## src/rtl/fpf_pkg.sv

```systemverilog
// Shared types and helpers for the flattened-priority iSLIP scheduler.
package fpf_pkg;

  localparam int unsigned FPF_N     = 25;
  localparam int unsigned FPF_P     = 8;
  localparam int unsigned FPF_LW    = 8;
  // Widest vector onehot_to_idx can decode; N and P must not exceed it.
  localparam int unsigned FPF_MAX_W = 64;

  typedef enum logic [1:0] {
    IDLE,
    GRANT,
    BUSY
  } fpf_state_t;

  function automatic int unsigned idx_w(input int unsigned n);
    return (n > 1) ? $clog2(n) : 1;
  endfunction

  function automatic int unsigned onehot_to_idx(input logic [FPF_MAX_W-1:0] v);
    int unsigned idx;
    idx = 0;
    for (int unsigned i = 0; i < FPF_MAX_W; i++) begin
      if (v[i]) idx = i;
    end
    return idx;
  endfunction

endpackage

```

## src/rtl/rr_arbiter.sv

```systemverilog
// Combinational round-robin arbiter: first request at or after ptr, wrapping.
module rr_arbiter
  import fpf_pkg::*;
#(
  parameter int unsigned N  = FPF_N,
  parameter int unsigned IW = idx_w(N)
) (
  input  logic [N-1:0]  req,
  input  logic [IW-1:0] ptr,
  output logic [N-1:0]  grant
);

  logic [N-1:0]   mask;
  logic [2*N-1:0] dbl;
  logic [2*N-1:0] first;

  // Lower half holds requests at/after ptr, upper half the full set for the
  // wrap case; the lowest set bit of the double vector is the winner.
  always_comb begin
    mask = '0;
    for (int unsigned i = 0; i < N; i++) begin
      mask[i] = (IW'(i) >= ptr);
    end
    dbl   = {req, req & mask};
    first = dbl & (-dbl);
    grant = first[N-1:0] | first[2*N-1:N];
  end

endmodule

```

## src/rtl/select_grant.sv

```systemverilog
// Output-side grant stage: picks highest requested priority, round-robins
// within it, presents the grant, then holds the port busy for the packet.
// Optional: define FPF_INPUT_MASK_EN to add i_matched, which removes already
// matched inputs from arbitration.
module select_grant
  import fpf_pkg::*;
#(
  parameter int unsigned N  = FPF_N,
  parameter int unsigned P  = FPF_P,
  parameter int unsigned LW = FPF_LW
) (
  input  logic           clk,
  input  logic           reset,
  input  logic [N*P-1:0] i_request,
`ifdef FPF_INPUT_MASK_EN
  input  logic [N-1:0]   i_matched,
`endif
  input  logic           i_start,
  input  logic           i_accept,
  input  logic [LW-1:0]  i_len,
  output logic [N-1:0]   o_grant,
  output logic [P-1:0]   o_priority,
  output logic           o_valid,
  output logic           o_busy
);

  localparam int unsigned IW = idx_w(N);
  localparam int unsigned PW = idx_w(P);

  fpf_state_t state_q, state_d;

  logic [IW-1:0]        ptr_q [P];
  logic [LW-1:0]        cnt_q;
  logic [N*P-1:0]       req_eff;
  logic [P-1:0]         level_any;
  logic [P-1:0]         lvl_onehot;
  logic [PW-1:0]        lvl_c;
  logic [N-1:0]         lvl_req;
  logic [N-1:0]         grant_c;
  logic                 any_req;
  logic [FPF_MAX_W-1:0] grant_ext;
  logic [FPF_MAX_W-1:0] prio_ext;
  logic [IW-1:0]        gnt_idx;
  logic [PW-1:0]        gnt_lvl;

  // Eligible requests (matched inputs dropped when masking is built in).
  always_comb begin
    req_eff = i_request;
`ifdef FPF_INPUT_MASK_EN
    for (int unsigned i = 0; i < N; i++) begin
      if (i_matched[i]) req_eff[i*P +: P] = '0;
    end
`endif
  end

  // Highest requested level and the per-input request vector at that level.
  always_comb begin
    level_any = '0;
    for (int unsigned i = 0; i < N; i++) begin
      for (int unsigned j = 0; j < P; j++) begin
        level_any[j] = level_any[j] | req_eff[i*P+j];
      end
    end
    any_req = |level_any;
    lvl_c   = '0;
    for (int unsigned j = 0; j < P; j++) begin
      if (level_any[j]) lvl_c = PW'(j);
    end
    lvl_onehot = '0;
    if (any_req) lvl_onehot[lvl_c] = 1'b1;
    lvl_req = '0;
    for (int unsigned i = 0; i < N; i++) begin
      lvl_req[i] = req_eff[i*P + 32'(lvl_c)];
    end
  end

  rr_arbiter #(
    .N  (N),
    .IW (IW)
  ) u_rr (
    .req   (lvl_req),
    .ptr   (ptr_q[lvl_c]),
    .grant (grant_c)
  );

  // Pointer update uses the registered grant, since requests may have moved
  // on by the time the accept arrives.
  always_comb begin
    grant_ext          = '0;
    grant_ext[N-1:0]   = o_grant;
    prio_ext           = '0;
    prio_ext[P-1:0]    = o_priority;
    gnt_idx            = IW'(onehot_to_idx(grant_ext));
    gnt_lvl            = PW'(onehot_to_idx(prio_ext));
  end

  // Next-state logic and state-decoded status outputs.
  always_comb begin
    state_d = state_q;
    o_valid = 1'b0;
    o_busy  = 1'b0;
    case (state_q)
      IDLE: begin
        if (i_start && any_req) state_d = GRANT;
      end
      GRANT: begin
        o_valid = 1'b1;
        state_d = i_accept ? BUSY : IDLE;
      end
      BUSY: begin
        o_busy = 1'b1;
        if (cnt_q == LW'(1)) state_d = IDLE;
      end
      default: state_d = IDLE;
    endcase
  end

  // State register.
  always_ff @(posedge clk) begin
    if (reset) state_q <= IDLE;
    else       state_q <= state_d;
  end

  // Grant registers, per-level pointers and packet-length counter.
  always_ff @(posedge clk) begin
    if (reset) begin
      o_grant    <= '0;
      o_priority <= '0;
      cnt_q      <= '0;
      for (int unsigned j = 0; j < P; j++) begin
        ptr_q[j] <= '0;
      end
    end else begin
      case (state_q)
        IDLE: begin
          if (i_start && any_req) begin
            o_grant    <= grant_c;
            o_priority <= lvl_onehot;
          end
        end
        GRANT: begin
          if (i_accept) begin
            ptr_q[gnt_lvl] <= (gnt_idx == IW'(N-1)) ? '0 : gnt_idx + IW'(1);
            cnt_q          <= (i_len == '0) ? LW'(1) : i_len;
          end else begin
            o_grant    <= '0;
            o_priority <= '0;
          end
        end
        BUSY: begin
          cnt_q <= cnt_q - LW'(1);
          if (cnt_q == LW'(1)) begin
            o_grant    <= '0;
            o_priority <= '0;
          end
        end
        default: ;
      endcase
    end
  end

endmodule

```

## config.mk

```make
export PLATFORM = asap7
export DESIGN_NAME = select_grant
export DESIGN_NICKNAME = d
export VERILOG_FILES = /design/src/rtl/fpf_pkg.sv /design/src/rtl/rr_arbiter.sv /design/src/rtl/select_grant.sv
export SDC_FILE = /design/constraint.sdc
export NUM_CORES = 1
export LEC_CHECK = 0
export BUFFER_PORTS_ARGS = -buffer_cell BUFx2_ASAP7_75t_R
export CAP_MARGIN = 20
export CORE_ASPECT_RATIO = 1.5
export CORE_MARGIN = 0.75
export CORE_UTILIZATION = 47
export CORNER = BC
export CTS_BUF_LIST = BUFx8_ASAP7_75t_R
export DETAILED_ROUTE_END_ITERATION = 10
export GPL_TIMING_DRIVEN = 0
export HOLD_SLACK_MARGIN = 3.0
export PLACE_DENSITY = 0.87
export REMOVE_ABC_BUFFERS = 1
export SYNTH_ARGS = -nofsm -noshare
export SYNTH_HDL_FRONTEND = slang
export SYNTH_SLANG_ARGS = --single-unit
```

## constraint.sdc

```tcl
# times in ps, capacitances in fF
create_clock -name clk -period 440 [get_ports clk]
set_input_delay 66 -clock clk [delete_from_list [all_inputs] [get_ports clk]]
set_output_delay 66 -clock clk [all_outputs]
set_load 2 [all_outputs]
```

After elaboration in Yosys (flattened, before gate mapping)
Memories as Yosys holds them, arrays and structs flattened.
Index checks and enable logic that the tools add are counted.
Cells by class
  bitwise logic cells: 195
  magnitude comparators: 52
  multiplexer cells: 118
  reduce and logical (&&, ||, !) cells: 11
  eq/ne operators: 8
  add/sub/neg operators: 27
Operators with widths (number)
  $bmux W1 S8: 24
  $or A1 B1 Y1: 192
  $mux W5: 25
  $add A8 B3 Y9 const A: 9
  $lt A9 B9 Y1 const B: 9
  $mux W25: 3
  $pmux W25 S3: 1
  $lt A8 B9 Y1 const B: 8
  $add A7 B3 Y8 const A: 8
  $and A50 B50 Y50: 1
  $neg A50 Y50: 1
  $mux W8: 6
  $ge A5 B5 Y1 const A: 9
  $ge A4 B5 Y1 const A: 8
  $mux W3: 13
  $mux W1: 38
  $lt A7 B9 Y1 const B: 4
  $add A6 B3 Y7 const A: 4
  $and A25 B25 Y25: 1
  $or A25 B25 Y25: 1
  $pmux W8 S3: 1
  $ge A3 B5 Y1 const A: 4
  $lt A6 B9 Y1 const B: 2
  $pmux W8 S2: 1
  other kinds (28): 38
Word-level totals
  register bits after elaboration: 43
  logic and storage cells: 416
  output and inout port bits: 35
  memories: 1
  bits of input ports: 212
  bits in writable memories: 40
Memory list
  ptr_q: depth 8, width 5, rd ports 1, clocked after memory_dff 0, wr ports 8, RTL line select_grant.sv:32  | logic [IW-1:0] ptr_q [P];

Longest topological paths before layout
  depth after elaboration: 40
  mapped depth: 18
  mapped depth without buffers: 13

Cells and area by module
A second synthesis with hierarchy kept.
Unflattened totals
  cells, all modules: 1085
  area total of the unflattened synthesis: 124.776 µm²
By module, submodules not included
  select_grant: cells an instance 856, instances 1, area each 102.147 µm²
  rr_arbiter: cells an instance 229, instances 1, area each 22.628 µm²

Worst setup path before layout
OpenSTA, ideal clock, no wires.
  path kind: in2reg
  start point: input i_request[102]
  end point: register o_grant[23]
  setup slack: -51.3 ps
  required time: 425.1 ps
  arrival time: 476.4 ps
  buffers on the path: 4
  cell stages on the path: 17
  cell sequence: OR4x1 -> OR5x1 -> OR5x1 -> BUFx6f -> OR4x1 -> BUFx6f -> BUFx12f -> BUFx6f -> OA211x2 -> AO21x1 -> OA211x2 -> OR4x2 -> AOI22x1 -> AND5x2 -> AND4x1 -> AND5x1 -> OR3x2
On the way
  longest elaborated chain between the ends: 24
RTL lines
  start, declared: RTL line select_grant.sv:14  | input logic [N*P-1:0] i_request,
  $or A1 B1 Y1 (13 in a row): RTL line select_grant.sv:61  | level_any[j] = level_any[j] | req_eff[i*P+j];
  $mux W3 (2 in a row): RTL line select_grant.sv:67  | if (level_any[j]) lvl_c = PW'(j);
  $add A8 B3 Y9, or another cell as far along: RTL line select_grant.sv:73  | lvl_req[i] = req_eff[i*P + 32'(lvl_c)];
  $bmux W1 S8: RTL line select_grant.sv:73
  $mux W1 (implied by the code): RTL line select_grant.sv:73
  $and A25 B25 Y25: RTL line rr_arbiter.sv:24  | dbl = {req, req & mask};
  $neg A50 Y50: RTL line rr_arbiter.sv:25  | first = dbl & (-dbl);
  $and A50 B50 Y50: RTL line rr_arbiter.sv:25
  $or A25 B25 Y25: RTL line rr_arbiter.sv:26  | grant = first[N-1:0] | first[2*N-1:N];
  $mux W25: RTL line select_grant.sv:136  | if (i_start && any_req) begin
  $pmux W25 S3: RTL line select_grant.sv:134  | case (state_q)
  end signal, assigned: RTL line select_grant.sv:137  | o_grant <= grant_c;
  end, declared: RTL line select_grant.sv:21  | output logic [N-1:0] o_grant,
Parallel ways exist; a longest one is shown, timed or not. The select of a mux whose other input is x is not followed.
A chain may end at the register's enable or synchronous reset.

Worst setup path in the final report
  start point: input i_request[118]
  end point: register o_grant[24]
On the way
  longest elaborated chain between the ends: 22
RTL lines (RTL line)
  $or A1 B1 Y1 (11 in a row): select_grant.sv:61
  $mux W3 (2 in a row): select_grant.sv:67
  $add A8 B3 Y9, or another cell as far along: select_grant.sv:73
  $bmux W1 S8: select_grant.sv:73
  $mux W1 (implied by the code): select_grant.sv:73
  $and A25 B25 Y25: rr_arbiter.sv:24
  $neg A50 Y50: rr_arbiter.sv:25
  $and A50 B50 Y50: rr_arbiter.sv:25
  $or A25 B25 Y25: rr_arbiter.sv:26
  $mux W25: select_grant.sv:136
  $pmux W25 S3: select_grant.sv:134
Parallel ways exist; a longest one is shown, timed or not. The select of a mux whose other input is x is not followed.

==> metrics <==
post-synth top area share=19.94%; die area=309.7 um2; top post-synthesis cells by area=DFFHQNx1 (20%), OA211x2 (10%), AO21x1 (7.7%); clock latency on the worst-skew pair=45 ps; Ports=247; ratio of cells with drive above 1 in the final layout=48.65%; Wirelength per Cell=3.362 um; Worst slew margin=54.60%; most frequent cells in the layout=BUFx2 (240), INVx1 (110), OA211x2 (108); final instance area=156.9 um2; First-pass DRT Iterations=4; DIE WIDTH=14.62 um; number of core rows=72; initial core utilization=47.78%; Hold Path Stages=3; post-synthesis cell type count=43; IO Port Bufs=246; Final period util=108.4%; worst min path class=primary input to register; M4 global-route usage=6.727%; global route total overflow=0; worst clock skew=4.518 ps; WP data required=474 ps; grt M2 use=32.56%; filler cell count=1054; drt via density=9.612; status=finished, violations left; Ys Warns=1; Pleak=0.1182 uW; Detailed Place HPWL=3.154 mm; r2r startpoint=ptr_q[7][4]$_SDFFCE_PN0P_; total power=695.8 uW; Critical Path Fanout Max=15; # DRC=0; cts bufs inserted=9; Main synth FF type=DFFHQNx1; Final Hold Vio Count=0; CP endpoint kind=register; gpl congestion=0.6516; die height=21.18 um; Post-Syn Area=121.4 um2; PnR worst setup slack=-37.01 ps; Clock Sinks=83; post-layout min period=477.0 ps; drt total wl=5.080 mm; layer with the highest usage=M3; peak supply drop=1.972 mV; Avg Inst Size Synth=0.1147 um2; area grow syn2layout=29.21%; final-stage net count=1574; violated checks=setup timing; dominant cell type by area after synthesis=DFFHQNx1; CTS tree=done; Worst Path Arrival=511 ps; Cells after Synth=1058; ys async rst share=0%; hold endpoint=cnt_q[7]$_SDFFE_PP0P_; Placement Cell Area=139.0 um2; RSZ-0062 raised after global routing=true; routed via count=14520; crit start category=primary input; worst slew pin tran=145.3 ps; r2r worst-path depth=12; Critical R2R Capture=o_grant[24]$_SDFFE_PP0P_; first-pass GRT wire length=7.122 mm; worst hold margin=40.07 ps; commonest non-fill, non-tap cell in the layout=BUFx2; number of global-route vias before repair=13190; Seq cells post-synth=83; critical path type=primary input to register; Max Fclk=2096 MHz; R2R Setup Slk=134 ps; final setup fails=25; maxcap violations=0; largest net degree at the start of global routing=40; Core Area=254.0 um2; number of antenna diodes=0; root buffer cell=BUFx8; Clock transition at path regs=14 ps; # hold bufs at CTS=0; H-Tree Depth=3; grt M3 use=38.96%; P per Cell Area=4436 nW/um2; clk buf depth=2; hold_sp=i_len[7]; fin. max-slew vios=0; DR iter-0 viols=579; pre-CTS setup slack=-264.3 ps; post-synthesis sequential area ratio=19.94%; global router's overall resource usage=18.77%; post-route ant nets=0
==> per-stage QoR <==
stage / util (%) / TNS, ps / instances
2_1_floorplan: - / -12858 / 977
3_3_place_gp: 53.95 / -18344 / 1367
3_5_place_dp: 54.73 / -6381 / 1376
4_1_cts: 60.96 / -218.2 / 1501
5_1_grt: 61.74 / -641.8 / 1511
6_report: 61.74 / -687.9 / 1511
==> worst max-delay path by stage <==
| stage | start | endpoint | slack [ps] | depth (start not counted) |
|---|---|---|---|---|
| floorplan | i_request[194] | o_grant[8]$_SDFFE_PP0P_ | -482 | 13 |
| global placement | i_request[130] | o_grant[23]$_SDFFE_PP0P_ | -671 | 14 |
| detailed placement | i_request[135] | o_grant[24]$_SDFFE_PP0P_ | -264 | 15 |
| CTS | i_request[94] | o_grant[24]$_SDFFE_PP0P_ | -16 | 16 |
| global route | i_request[118] | o_grant[24]$_SDFFE_PP0P_ | -34 | 17 |
| finish | i_request[118] | o_grant[24]$_SDFFE_PP0P_ | -37 | 17 |
==> timing repair <==
item | in CTS | in global routing
endpoints found under the setup margin | 25 | 25
resized for setup | 65 | 26
pin swaps | 70 | 37
cloned | 28 | 0
setup buffers | 83 | 13
endpoints found under the hold margin | 0 | 0
==> synthesized netlist by cell type, types with 3 or more instances <==
| cell type | instances |
|---|---|
| AND2x2 | 41 |
| AND3x1 | 49 |
| AND4x1 | 29 |
| AND5x1 | 13 |
| AO211x2 | 17 |
| AO21x1 | 107 |
| AO221x1 | 34 |
| AO22x1 | 4 |
| AO32x1 | 31 |
| AOI211x1 | 12 |
| AOI21x1 | 12 |
| AOI221x1 | 7 |
| AOI22x1 | 8 |
| BUFx2 | 66 |
| BUFx3 | 11 |
| BUFx6f | 3 |
| DFFHQNx1 | 83 |
| INVx1 | 110 |
| NAND2x1 | 29 |
| NAND3x1 | 5 |
| NOR2x1 | 43 |
| NOR3x1 | 8 |
| OA211x2 | 108 |
| OA21x2 | 46 |
| OA31x2 | 4 |
| OA33x2 | 5 |
| OAI21x1 | 18 |
| OR2x2 | 20 |
| OR3x1 | 55 |
| OR4x1 | 49 |
| OR5x1 | 19 |
==> registers in the layout, summed over array words and instances (netlist names) <==
signal      count
ptr_q          40
o_grant        25
cnt_q           8
o_priority      8
state_q         2
==> power breakdown <==
part	switching (uW)	leakage, uW	internal (uW)	total (uW)
logic	83.4	0.103	83.5	167
registers	3.79	0.0137	290	294
clock network	122	0.00197	113	235
total	209	0.118	486	696
==> critical path, stage by stage <==
cell and delay [ps]:
BUFx12f 10, OR4x1 29, OR5x1 38, OR5x2 45
BUFx6f 19, NOR2x2 27, NAND2x2 23, BUFx6f 21
BUFx6f 14, AO211x2 16, OA211x2 25, OR4x1 41
NAND2x1 17, AND4x1 26, AND4x2 35, AND4x1 27
AO211x2 18
==> per-layer routing <==
layer	wire, um	up-vias
M7	35	-
M3	2405	2076
M5	592	29
M6	14	17
M4	883	594
M2	1149	7065
M1	-	4742
==> cells by family (layout without fill, tap and decap cells) <==
kind of cell / after synthesis / after routing / synth area share (%)
flops: 83 / 83 / 19.94
compound gates: 417 / 431 / 41.36
xor+xnor: 1 / 1 / 0.1321
buf+inv: 191 / 480 / 9.296
simple gates: 366 / 372 / 29.27
==> area by class of cell <==
class,instances,area (um2),share of cell area (%)
Multi-Input combinational cell,804,90.22,57.52
Clock buffer,10,1.750,1.115
Clock inverter,6,0.7873,0.5020
Sequential cell,83,24.20,15.43
Inverter,110,4.811,3.067
Timing Repair Buffer,354,30.88,19.69
Tap cell,144,4.199,2.677
Power figures use the tool's default switching activity.
